**src/rtl/dist_filt_pkg.sv**
```systemverilog
// Shared types for the distance boxcar filter: sample width, FSM encoding and a
// small unsigned absolute-difference helper.
package dist_filt_pkg;

  localparam int DIST_W = 7;

  typedef logic [DIST_W-1:0] dist_cm_t;

  typedef enum logic {
    FILL,
    RUN
  } filt_state_t;

  function automatic dist_cm_t abs_diff(input dist_cm_t a, input dist_cm_t b);
    return (a > b) ? (a - b) : (b - a);
  endfunction

endpackage

```
**src/rtl/distance_avg_filter_sample_tick_gen.sv**
```systemverilog
// Decimating prescaler: one sample_tick every SAMPLE_DIV enabled clocks.
// enable=0 freezes the count and masks the tick.
module sample_tick_gen #(
  parameter int SAMPLE_DIV = 125000
) (
  input  logic clk,
  input  logic reset,
  input  logic enable,
  output logic sample_tick
);

  localparam int CNT_W = (SAMPLE_DIV > 2) ? $clog2(SAMPLE_DIV) : 1;
  localparam logic [CNT_W-1:0] LAST = CNT_W'(SAMPLE_DIV - 1);

  logic [CNT_W-1:0] count_reg;

  always_ff @(posedge clk) begin
    if (reset) begin
      count_reg <= '0;
    end else if (enable) begin
      count_reg <= (count_reg == LAST) ? '0 : count_reg + CNT_W'(1);
    end
  end

  assign sample_tick = enable && (count_reg == LAST);

endmodule

```
**src/rtl/distance_avg_filter.sv**
```systemverilog
// DEPTH-point boxcar average of the decimated distance_cm_in stream, with a
// FILL->RUN window-full flag. Optional outlier clamp: DIST_OUTLIER_REJECT_EN.
module distance_avg_filter
  import dist_filt_pkg::*;
#(
  parameter int DEPTH_LOG2 = 3,
  parameter int SAMPLE_DIV = 125000,
  parameter int MAX_STEP   = 10
) (
  input  logic     clk,
  input  logic     reset,
  input  logic     enable,
  input  dist_cm_t distance_cm_in,
  output logic     sample_tick,
  output dist_cm_t distance_cm_out,
  output logic     out_valid
);

  localparam int DEPTH = 1 << DEPTH_LOG2;
  localparam int SUM_W = DIST_W + DEPTH_LOG2;

  if (SAMPLE_DIV < 2) begin : g_bad_div
    $error("SAMPLE_DIV must be >= 2");
  end
  if (DEPTH_LOG2 < 1) begin : g_bad_depth
    $error("DEPTH_LOG2 must be >= 1");
  end
  if (MAX_STEP < 0 || MAX_STEP >= (1 << DIST_W)) begin : g_bad_step
    $error("MAX_STEP out of range");
  end

  dist_cm_t                ring [DEPTH];
  dist_cm_t                oldest_reg;
  logic [DEPTH_LOG2-1:0]   wr_ptr_reg;
  logic [DEPTH_LOG2-1:0]   fill_cnt_reg;
  logic [SUM_W-1:0]        sum_reg;
  logic [SUM_W-1:0]        sum_next;
  filt_state_t             state_reg;
  logic                    upd_reg;
  dist_cm_t                sample_next;
  dist_cm_t                oldest_eff;

  sample_tick_gen #(
    .SAMPLE_DIV(SAMPLE_DIV)
  ) u_tick (
    .clk        (clk),
    .reset      (reset),
    .enable     (enable),
    .sample_tick(sample_tick)
  );

`ifdef DIST_OUTLIER_REJECT_EN
  localparam dist_cm_t MAX_STEP_CM = dist_cm_t'(MAX_STEP);

  always_comb begin
    sample_next = distance_cm_in;
    if (state_reg == RUN && abs_diff(distance_cm_in, distance_cm_out) > MAX_STEP_CM) begin
      sample_next = distance_cm_out;
    end
  end
`else
  always_comb begin
    sample_next = distance_cm_in;
  end
`endif

  // Ring contents are never reset: while filling, every slot is written before
  // it is ever retired, so treating the retired value as zero is equivalent.
  always_comb begin
    oldest_eff = (state_reg == FILL) ? '0 : oldest_reg;
    sum_next   = sum_reg + SUM_W'(sample_next) - SUM_W'(oldest_eff);
  end

  // Registered read of the slot about to be overwritten. wr_ptr only moves on a
  // tick and ticks are at least two clocks apart, so this is always current.
  always_ff @(posedge clk) begin
    if (sample_tick && !reset) begin
      ring[wr_ptr_reg] <= sample_next;
    end
    oldest_reg <= ring[wr_ptr_reg];
  end

  always_ff @(posedge clk) begin
    if (reset) begin
      wr_ptr_reg      <= '0;
      fill_cnt_reg    <= '0;
      sum_reg         <= '0;
      state_reg       <= FILL;
      upd_reg         <= 1'b0;
      distance_cm_out <= '0;
      out_valid       <= 1'b0;
    end else begin
      upd_reg <= sample_tick;

      if (sample_tick) begin
        sum_reg    <= sum_next;
        wr_ptr_reg <= wr_ptr_reg + DEPTH_LOG2'(1);
        if (state_reg == FILL) begin
          fill_cnt_reg <= fill_cnt_reg + DEPTH_LOG2'(1);
          if (fill_cnt_reg == DEPTH_LOG2'(DEPTH - 1)) begin
            state_reg <= RUN;
          end
        end
      end

      // One clock after the tick, publish the floored mean of the new window.
      if (upd_reg) begin
        distance_cm_out <= sum_reg[SUM_W-1:DEPTH_LOG2];
        if (state_reg == RUN) begin
          out_valid <= 1'b1;
        end
      end
    end
  end

endmodule

```
**config.mk**
```make
export PLATFORM = asap7
export DESIGN_NAME = distance_avg_filter
export DESIGN_NICKNAME = d
export VERILOG_FILES = /design/src/rtl/dist_filt_pkg.sv /design/src/rtl/distance_avg_filter_sample_tick_gen.sv /design/src/rtl/distance_avg_filter.sv
export SDC_FILE = /design/constraint.sdc
export NUM_CORES = 1
export LEC_CHECK = 0
export BUFFER_PORTS_ARGS = -buffer_cell BUFx4_ASAP7_75t_R
export CAP_MARGIN = 0
export CORE_ASPECT_RATIO = 1.5
export CORE_MARGIN = 2
export CORE_UTILIZATION = 50
export CORNER = WC
export CTS_BUF_LIST = BUFx16f_ASAP7_75t_R
export CTS_CLUSTER_DIAMETER = 15
export DETAILED_ROUTE_END_ITERATION = 6
export HOLD_SLACK_MARGIN = 6.0
export PLACE_DENSITY = 0.72
export REMOVE_ABC_BUFFERS = 1
export SYNTH_ARGS = -nofsm -noshare
export SYNTH_HDL_FRONTEND = slang
export SYNTH_SLANG_ARGS = --single-unit
```
**constraint.sdc**
```tcl
# times in ps, capacitances in fF
create_clock -name clk -period 760 [get_ports clk]
set_input_delay 76 -clock clk [delete_from_list [all_inputs] [get_ports clk]]
set_output_delay 76 -clock clk [all_outputs]
set_load 3 [all_outputs]
```
==> impl_metrics.env, run 1 <==
export IMPL_status="complete, no violations"
export IMPL_grt_setup_unrepaired="no"
export IMPL_syn_to_final_growth_pct=6.97
export IMPL_synth_seq_cells=106
export IMPL_gr_total_overflow=0
export IMPL_drc=0
export IMPL_drt_initial_drc_count=118
export IMPL_cts_sinks=106
export IMPL_netlist_instances=626
export IMPL_vias_per_cell=6.85
export IMPL_worst_pin_slew_ps=283
export IMPL_hold_viol=0
export IMPL_arrival_ps=743
export IMPL_port_buffers=18
export IMPL_largest_reg_flops=56
export IMPL_grt_start_max_net_pins=26
export IMPL_grt_pass1_vias=4779
export IMPL_yosysUniqueCellTypes=35
export IMPL_cp_end_kind="flip-flop"
export IMPL_tns_ps=0
export IMPL_fin_skew_ps=5.69
export IMPL_dp_slack_ps=63.5
export IMPL_peakVddDrop_mv=2.16
export IMPL_wl_m2_um=503
export IMPL_hp_class="in -> reg"
export IMPL_die_area_sq_um=279
export IMPL_ioPinCount=19
export IMPL_ctsHoldBuffers=0
export IMPL_top_layer_used="M5"
export IMPL_cts_tree="built"
export IMPL_grt_first_pass_wirelength_mm=2.17
export IMPL_core_area_sq_um=155
export IMPL_drv_slew=0
export IMPL_row_count=56
export IMPL_fin_nets=625
export IMPL_powerDensity_nw_per_um2=3260
export IMPL_crit_type="reg -> reg"
export IMPL_routedWlPerCell_um=1.81
export IMPL_relSlewSlack_pct=11.4
export IMPL_syn_avg_cell_area_sq_um=0.128
export IMPL_fillCellCount=756
export IMPL_die_height_um=19.5
export IMPL_clk_pin_slew_ps=19
export IMPL_dr_wl_m4_um=60
export IMPL_postCtsSetupRepairBufs=0
export IMPL_gp_congestion=0.534
export IMPL_cap_violations=0
export IMPL_m3WireLength_um=712
export IMPL_min_path_cells=2
export IMPL_crit_fanout=10
export IMPL_hpwlAfterDp_um=950
export IMPL_drive_gt1_share_pct=34.3
export IMPL_post_cts_resized=0
export IMPL_clock_root_buffer="BUFx16f"
export IMPL_leakage_nw=1170
export IMPL_insertedDiodeCount=0
export IMPL_period_minus_slack_ps=699
export IMPL_finalCritPeriodShare_pct=92.0
export IMPL_ys_seq_area_share_pct=38.6
export IMPL_clk_latency_ps=69
export IMPL_ant_nets=0
export IMPL_startpoint_type="flip-flop"
export IMPL_drt_total_wl_mm=1.31
export IMPL_timing_final_ws_setup_ps=60.8
export IMPL_h_tree_depth=3
export IMPL_synth_area_sq_um=80.1
export IMPL_rr_worst_depth=8
export IMPL_dr_total_vias=4969
export IMPL_cts_buffers_inserted=9
export IMPL_setup_violations=0
export IMPL_initial_utilization_pct=51.6
export IMPL_die_x_um=14.3
export IMPL_cts_path_max_buffers=2
export IMPL_dr_pass1_iters=4
export IMPL_cp_required_ps=804
export IMPL_fmax_mhz=1430
export IMPL_yosys_warnings=1
export IMPL_gr_usage_all_layers_pct=5.71
-- cell families after synthesis --
kind of cell,count (synthesis),share of synthesized area [%]
fa+ha+maj,10,2.28
simple gates,226,25.8
xor+xnor,22,4.42
compound gates,149,20.4
flops,106,38.6
buf+inv,113,8.49
-- where the power goes --
part / switching (W) / internal, W
clock: 0.0000527 / 0.0000806
combinational: 0.00000731 / 0.00000668
sequential: 0.000000246 / 0.000131
-- layout by cell type (no fill, tap or decap), types with 2 or more instances in the layout --
| cell | instances |
|---|---|
| DFFHQNx1 | 104 |
| NAND2x1 | 102 |
| OA21x2 | 67 |
| INVx1 | 61 |
| OA211x2 | 40 |
| OR3x1 | 25 |
| OR2x2 | 20 |
| AND3x1 | 18 |
| BUFx4 | 18 |
| AND2x2 | 16 |
| OAI21x1 | 14 |
| AO21x1 | 14 |
| OR4x1 | 12 |
| XNOR2x2 | 12 |
| BUFx16f | 11 |
| NOR2x1 | 10 |
| OR5x1 | 9 |
| XOR2x2 | 9 |
| AND4x1 | 7 |
| FAx1 | 7 |
| AOI21x1 | 6 |
| BUFx2 | 5 |
| AND5x1 | 3 |
| MAJx2 | 3 |
| INVx3 | 3 |
| NAND3x1 | 2 |
| AO221x1 | 2 |
| DFFHQNx2 | 2 |
-- per-stage QoR --
step                total power, W  hold WS, ps  std cells  area (sq um)  util (%)
floorplan                 0.000146         67.3        574          75.9         -
global placement          0.000150         89.4        709          81.4      52.5
detailed placement        0.000150         93.8        709          81.4      52.5
CTS                       0.000280         49.9        725          85.7      55.2
global route              0.000285         52.7        725          85.7      55.2
finish                    0.000280         53.0        725          85.7      55.2
-- Yosys cell counts --
cell / n / area share (%)
DFFHQNx1: 106 / 39
NAND2x1: 102 / 11
OA21x2: 67 / 8.5
INVx1: 61 / 3.3
BUFx2: 41 / 3.7
OA211x2: 40 / 5.8
OR3x1: 25 / 2.7
OR2x2: 20 / 2.2
AND3x1: 18 / 2.0
AND2x2: 16 / 1.7
AO21x1: 14 / 1.5
OAI21x1: 14 / 2.0
OR4x1: 12 / 1.5
XNOR2x2: 12 / 2.4
NOR2x1: 10 / 1.1
OR5x1: 9 / 1.3
XOR2x2: 9 / 1.8
BUFx3: 8 / 0.87
AND4x1: 7 / 0.89
FAx1: 7 / 1.8
AOI21x1: 6 / 0.87
AND5x1: 3 / 0.44
BUFx6f: 3 / 0.55
MAJx2: 3 / 0.49
AO221x1: 2 / 0.36
NAND3x1: 2 / 0.40
AND2x4: 1 / 0.18
AO211x2: 1 / 0.29
AO22x1: 1 / 0.16
AO32x1: 1 / 0.15
AOI221x1: 1 / 0.25
AOI22x1: 1 / 0.18
NOR3x1: 1 / 0.20
OAI22x1: 1 / 0.18
XNOR2x1: 1 / 0.22
-- layer usage --
metal | GRT usage [%] | up-vias
M1 | - | 2040
M2 | 11.3 | 2738
M3 | 13.0 | 162
M4 | 1.29 | 29
M5 | 1.90 | 0
M6 | 0 | 0
M7 | 0 | -
-- worst max-delay path, cell delays in order (launching register included) --
cell      delay (ps)
DFFHQNx1         121
OR2x2             58
FAx1             155
FAx1              94
MAJx2             62
AOI221x1          28
OA211x2           60
OR5x1             79
OAI21x1           16
-- final timing paths --
| check | slack [ps] | to | start |
|---|---|---|---|
| worst max-delay path | 61 | sum_reg[8] | state_reg |
| worst min-delay path | 53 | state_reg | reset |
| worst max register to register | 61 | sum_reg[8] | state_reg |
| worst min register to register | 93 | u_tick.count_reg[9] | u_tick.count_reg[9] |
-- layout make-up --
class / count / area, sq um / area share (%)
tap: 112 / 3.27 / 3.81
multi-input combinational: 407 / 42.4 / 49.5
sequential: 106 / 30.9 / 36.1
clock buffer: 11 / 3.53 / 4.12
timing repair buffer: 23 / 2.20 / 2.57
clock inverter: 5 / 0.685 / 0.800
inverter: 61 / 2.67 / 3.11
Power figures use the tool's default switching activity.
==> inputs of run 2 (changes only) <==
- ABC_AREA: not set -> 1
==> impl_metrics.env, run 2 <==
export IMPL_status="complete, no violations"
export IMPL_hp_class="in -> reg"
export IMPL_r2r_slack_ps=104
export IMPL_drv_slew=0
export IMPL_grt_pass1_vias=4931
export IMPL_internal_power_w=0.000203
export IMPL_die_area_sq_um=289
export IMPL_fillCellCount=840
export IMPL_relSlewSlack_pct=16.9
export IMPL_m3WireLength_um=855
export IMPL_cap_violations=0
export IMPL_largest_reg_flops=56
export IMPL_cp_end_kind="flip-flop"
export IMPL_timing_final_ws_setup_ps=104
export IMPL_period_minus_slack_ps=656
export IMPL_rr_worst_depth=9
export IMPL_synth_async_reset_ratio_pct=0
export IMPL_vias_per_cell=6.63
export IMPL_hold_start="reset"
export IMPL_core_area_sq_um=164
export IMPL_syn_to_final_growth_pct=5.39
export IMPL_ys_flop_type="DFFHQNx1"
export IMPL_fmax_mhz=1520
export IMPL_cts_buffers_inserted=9
export IMPL_crit_fanout=11
export IMPL_die_x_um=14.6
export IMPL_gr_usage_all_layers_pct=6.36
export IMPL_grt_first_pass_wirelength_mm=2.39
export IMPL_grt_start_max_net_pins=19
export IMPL_dp_slack_ps=105
export IMPL_ant_nets=0
export IMPL_post_cts_resized=0
export IMPL_h_tree_depth=3
export IMPL_finalCritPeriodShare_pct=86.4
export IMPL_drc=0
export IMPL_p_sw_w=0.0000581
export IMPL_initial_utilization_pct=51.1
export IMPL_drt_total_wl_mm=1.47
export IMPL_synth_seq_cells=106
export IMPL_synth_top_area_share_pct=36.9
export IMPL_clock_root_buffer="BUFx16f"
export IMPL_tns_ps=0
export IMPL_yosysUniqueCellTypes=42
export IMPL_ys_seq_area_share_pct=36.9
export IMPL_peakVddDrop_mv=1.97
export IMPL_synthMostInstantiatedCell="INVx1"
export IMPL_cp_required_ps=800
export IMPL_final_cell_mix="119 x INVx1, 116 x OAI21x1, 106 x DFFHQNx1"
export IMPL_die_height_um=19.9
export IMPL_arrival_ps=696
export IMPL_r2r_start="state_reg"
export IMPL_netlist_instances=654
export IMPL_cts_tree="built"
export IMPL_dr_pass1_iters=2
export IMPL_crit_type="reg -> reg"
export IMPL_drt_initial_drc_count=62
export IMPL_clk_latency_ps=69
export IMPL_yosysTopAreaCell="DFFHQNx1"
export IMPL_startpoint_type="flip-flop"
export IMPL_grt_setup_unrepaired="no"
export IMPL_synth_common_cells="118 x INVx1, 116 x OAI21x1, 106 x DFFHQNx1"
export IMPL_syn_avg_cell_area_sq_um=0.128
export IMPL_wl_m2_um=516
export IMPL_hpwlAfterDp_mm=1.14
export IMPL_row_count=58
export IMPL_powerDensity_nw_per_um2=2970
export IMPL_ioPinCount=19
export IMPL_postCtsSetupRepairBufs=0
export IMPL_pwr_share_clk_pct=43.9
export IMPL_worst_pin_slew_ps=266
export IMPL_seqPwrFrac_pct=50.2
export IMPL_critPathSlowestCell="FAx1"
export IMPL_cts_sinks=106
export IMPL_setup_violations=0
export IMPL_combinationalPowerShare_pct=5.9
export IMPL_ctsHoldBuffers=0
export IMPL_fin_skew_ps=6.82
export IMPL_cp_cell_sequence="OR2x2 > FAx1 > FAx1 > NAND2x1 > AO21x1 > OAI21x1 > AOI21x1 > XNOR2x2 > OAI22x1"
export IMPL_hold_end="u_tick.count_reg[1]"
export IMPL_dr_total_vias=5076
export IMPL_final_common_cell="INVx1"
export IMPL_synth_area_leaders="DFFHQNx1 37%, OAI21x1 16%, INVx1 6.2%"
export IMPL_critPathMostFrequentCell="FAx1"
export IMPL_routedWlPerCell_um=1.92
export IMPL_gp_congestion=0.563
export IMPL_yosys_warnings=1
export IMPL_dr_wl_m4_um=64
export IMPL_hold_viol=0
export IMPL_leakage_nw=1160
export IMPL_port_buffers=18
export IMPL_insertedDiodeCount=0
export IMPL_fin_nets=662
export IMPL_synth_area_sq_um=83.9
export IMPL_cts_path_max_buffers=2
export IMPL_switching_share_pct=22.2
export IMPL_min_path_cells=2
export IMPL_reg2reg_to="sum_reg[8]"
export IMPL_drive_gt1_share_pct=21.2
export IMPL_gr_total_overflow=0
export IMPL_max_stage_delay_ps=162
export IMPL_clk_pin_slew_ps=21
==> run 2: worst max-delay path: cells and delay by family, from the launching register on <==
family	cells	cell delay [ps]
adder cells (fa/ha/maj)	2	251
flip-flops	1	132
AO/OA/AOI/OAI	4	113
XOR/XNOR	1	42
AND/OR/NAND/NOR	2	91
==> run 2: area by class of cell <==
| cell class | count | area (sq um) | area share [%] |
|---|---|---|---|
| multi-input combinational | 382 | 43.0 | 48.7 |
| tap | 116 | 3.38 | 3.83 |
| clock inverter | 7 | 0.467 | 0.528 |
| clock buffer | 9 | 2.89 | 3.27 |
| timing repair buffer | 25 | 2.35 | 2.66 |
| inverter | 121 | 5.34 | 6.04 |
| sequential | 106 | 30.9 | 35.0 |
==> run 2: logic make-up after synthesis <==
logic type / Yosys count / synth area share [%]
AOI/OAI and AO/OA: 210 / 29.4
buffers and inverters: 166 / 11.8
DFF: 106 / 36.9
adders and majority gates: 8 / 1.86
xor gates and xnor gates: 11 / 2.10
and+or+nand+nor: 153 / 17.9
==> run 2: how the worst max path moves through the flow <==
stage,cells past startpoint,slack (ps),startpoint,endpoint
2_1_floorplan,9,144,state_reg,sum_reg[8]
3_3_place_gp,9,116,state_reg,sum_reg[8]
3_5_place_dp,9,105,state_reg,sum_reg[8]
4_1_cts,9,105,state_reg,sum_reg[8]
5_1_grt,9,77,state_reg,sum_reg[8]
6_report,9,104,state_reg,sum_reg[8]
==> run 2: power groups by stage <==
stage | Clock [W] | Sequential, W | Combinational (W)
global placement | 0 | 0.000135 | 0.0000156
finish | 0.000115 | 0.000132 | 0.0000156
floorplan | 0 | 0.000135 | 0.0000122
detailed placement | 0 | 0.000135 | 0.0000157
global route | 0.000120 | 0.000131 | 0.0000163
CTS | 0.000116 | 0.000132 | 0.0000157
==> run 2: metal layers <==
metal	vias to the layer above	part of all wire, %	GRT usage [%]
M2	2823	35	12.1
M4	25	4.4	0.953
M7	-	0	0
M5	0	2.1	1.67
M1	2085	-	-
M6	0	0	0
M3	143	58	15.5
==> run 2: per-stage QoR <==
step                power (W)  area [sq um]  utilization, %  instances  hold WS (ps)
floorplan            0.000148          79.3               -        609          67.3
global placement     0.000151          85.0            51.8        750          76.3
detailed placement   0.000151          85.0            51.8        750          76.7
CTS                  0.000264          88.4            53.9        766          56.1
global route         0.000268          88.4            53.9        766          55.0
finish               0.000262          88.4            53.9        766          55.0
==> inputs of run 3 (changes only) <==
- CTS_BUF_LIST: BUFx16f_ASAP7_75t_R -> BUFx4_ASAP7_75t_R BUFx8_ASAP7_75t_R BUFx16f_ASAP7_75t_R
- SETUP_SLACK_MARGIN: not set -> 50.0
==> impl_metrics.env, run 3 (synthesis gave the netlist of run 2 again) <==
export IMPL_final_common_cell="INVx1"
export IMPL_internal_power_w=0.000162
export IMPL_rr_worst_depth=9
export IMPL_cts_sinks=106
export IMPL_powerDensity_nw_per_um2=2480
export IMPL_fin_nets=662
export IMPL_clk_latency_ps=97
export IMPL_tns_ps=0
export IMPL_setup_violations=0
export IMPL_die_x_um=14.6
export IMPL_place_area_sq_um=85.0
export IMPL_crit_fanout=11
export IMPL_fin_skew_ps=7.48
export IMPL_insertedDiodeCount=0
export IMPL_vias_per_cell=6.60
export IMPL_hold_viol=0
export IMPL_hold_start="reset"
export IMPL_gr_usage_all_layers_pct=6.33
export IMPL_post_cts_resized=0
export IMPL_peakVddDrop_mv=1.17
export IMPL_cts_buffers_inserted=9
export IMPL_crit_start="state_reg"
export IMPL_status="complete, no violations"
export IMPL_critPathMostFrequentCell="FAx1"
export IMPL_largest_reg_flops=56
export IMPL_cts_path_max_buffers=2
export IMPL_relSlewSlack_pct=13.9
export IMPL_switching_share_pct=23.9
export IMPL_path_buf_inv=0
export IMPL_crit_cells=9
export IMPL_reg2reg_to="sum_reg[8]"
export IMPL_fillCellCount=851
export IMPL_grt_setup_unrepaired="no"
export IMPL_syn_to_final_growth_pct=3.39
export IMPL_drt_initial_drc_count=65
export IMPL_drive_gt1_share_pct=21.4
export IMPL_ant_nets=0
export IMPL_max_stage_delay_ps=162
export IMPL_combinationalPowerShare_pct=7.3
export IMPL_gr_total_overflow=0
export IMPL_p_sw_w=0.0000514
export IMPL_hp_class="in -> reg"
export IMPL_die_area_sq_um=289
export IMPL_crit_family="adder cells"
export IMPL_finalCritPeriodShare_pct=87.3
export IMPL_routedWlPerCell_um=1.92
export IMPL_initial_utilization_pct=51.1
export IMPL_grt_first_pass_wirelength_mm=2.38
export IMPL_hpwlAfterDp_mm=1.14
export IMPL_cp_cell_sequence="OR2x2 > FAx1 > FAx1 > NAND2x1 > AO21x1 > OAI21x1 > AOI21x1 > XNOR2x2 > OAI22x1"
export IMPL_power_w=0.000215
export IMPL_postCtsSetupRepairBufs=0
export IMPL_grt_pass1_vias=4907
export IMPL_period_minus_slack_ps=664
export IMPL_cts_tree="built"
export IMPL_seqPwrFrac_pct=60.3
export IMPL_final_cell_area_sq_um=86.7
export IMPL_ioPinCount=19
export IMPL_grt_start_max_net_pins=19
export IMPL_drc=0
export IMPL_leakage_nw=1110
export IMPL_endpoint="sum_reg[8]"
export IMPL_fmax_mhz=1510
export IMPL_port_buffers=18
export IMPL_ctsHoldBuffers=0
export IMPL_dr_total_vias=5057
export IMPL_worst_pin_slew_ps=276
export IMPL_row_count=58
export IMPL_cp_required_ps=833
export IMPL_seq_area_sq_um=30.9
export IMPL_drv_slew=0
export IMPL_startpoint_type="flip-flop"
export IMPL_critPathSlowestCell="FAx1"
export IMPL_arrival_ps=737
export IMPL_core_area_sq_um=164
export IMPL_cap_violations=0
export IMPL_multi_input_area_sq_um=43.0
export IMPL_r2r_start="state_reg"
export IMPL_r2r_slack_ps=96
export IMPL_die_height_um=19.9
export IMPL_clk_pin_slew_ps=45
export IMPL_cp_end_kind="flip-flop"
export IMPL_final_cell_mix="118 x INVx1, 116 x OAI21x1, 106 x DFFHQNx1"
export IMPL_crit_type="reg -> reg"
export IMPL_clock_root_buffer="BUFx4"
export IMPL_gp_congestion=0.563
export IMPL_dr_pass1_iters=3
export IMPL_h_tree_depth=3
export IMPL_drt_total_wl_mm=1.47
export IMPL_pwr_share_clk_pct=32.4
==> run 3: power by group through the flow <==
stage          sequential (W)   clock, W  combinational, W
6_report             0.000130  0.0000696         0.0000156
5_1_grt              0.000130  0.0000738         0.0000164
4_1_cts              0.000130  0.0000699         0.0000157
3_5_place_dp         0.000135          0         0.0000157
3_3_place_gp         0.000135          0         0.0000156
2_1_floorplan        0.000135          0         0.0000122
==> run 3: worst min-delay path by stage <==
stage,to,cells past startpoint,slack [ps]
after global placement,sum_reg[3],1,76
after global routing,u_tick.count_reg[1],2,16
after detailed placement,sum_reg[6],1,77
after floorplan,sum_reg[9],1,67
final,sum_reg[9],2,18
after CTS,u_tick.count_reg[1],2,19
==> run 3: area by class of cell <==
cell class	instances	share of cell area [%]
Clock buffer	12	1.58
Inverter	121	6.16
Sequential cell	106	35.7
Clock inverter	4	0.353
Timing Repair Buffer	25	2.71
Multi-Input combinational cell	382	49.6
Tap cell	116	3.90
==> run 3: metrics by stage <==
stage                     std cells  utilization [%]  setup WS [ps]  hold slack, ps
after floorplan                 609                -            144            67.3
after global placement          750             51.8            116            76.3
after detailed placement        750             51.8            105            76.7
after CTS                       766             52.8           99.5            18.5
after global routing            766             52.8           70.3            15.5
final                           766             52.8           96.5            17.5
==> run 3: per-layer routing <==
layer,up-vias,GRT usage (%),wire [um]
M4,19,1.06,71
M2,2793,12.2,517
M5,0,1.44,29
M1,2085,-,-
M3,160,15.4,852
M7,-,0,0
M6,0,0,0
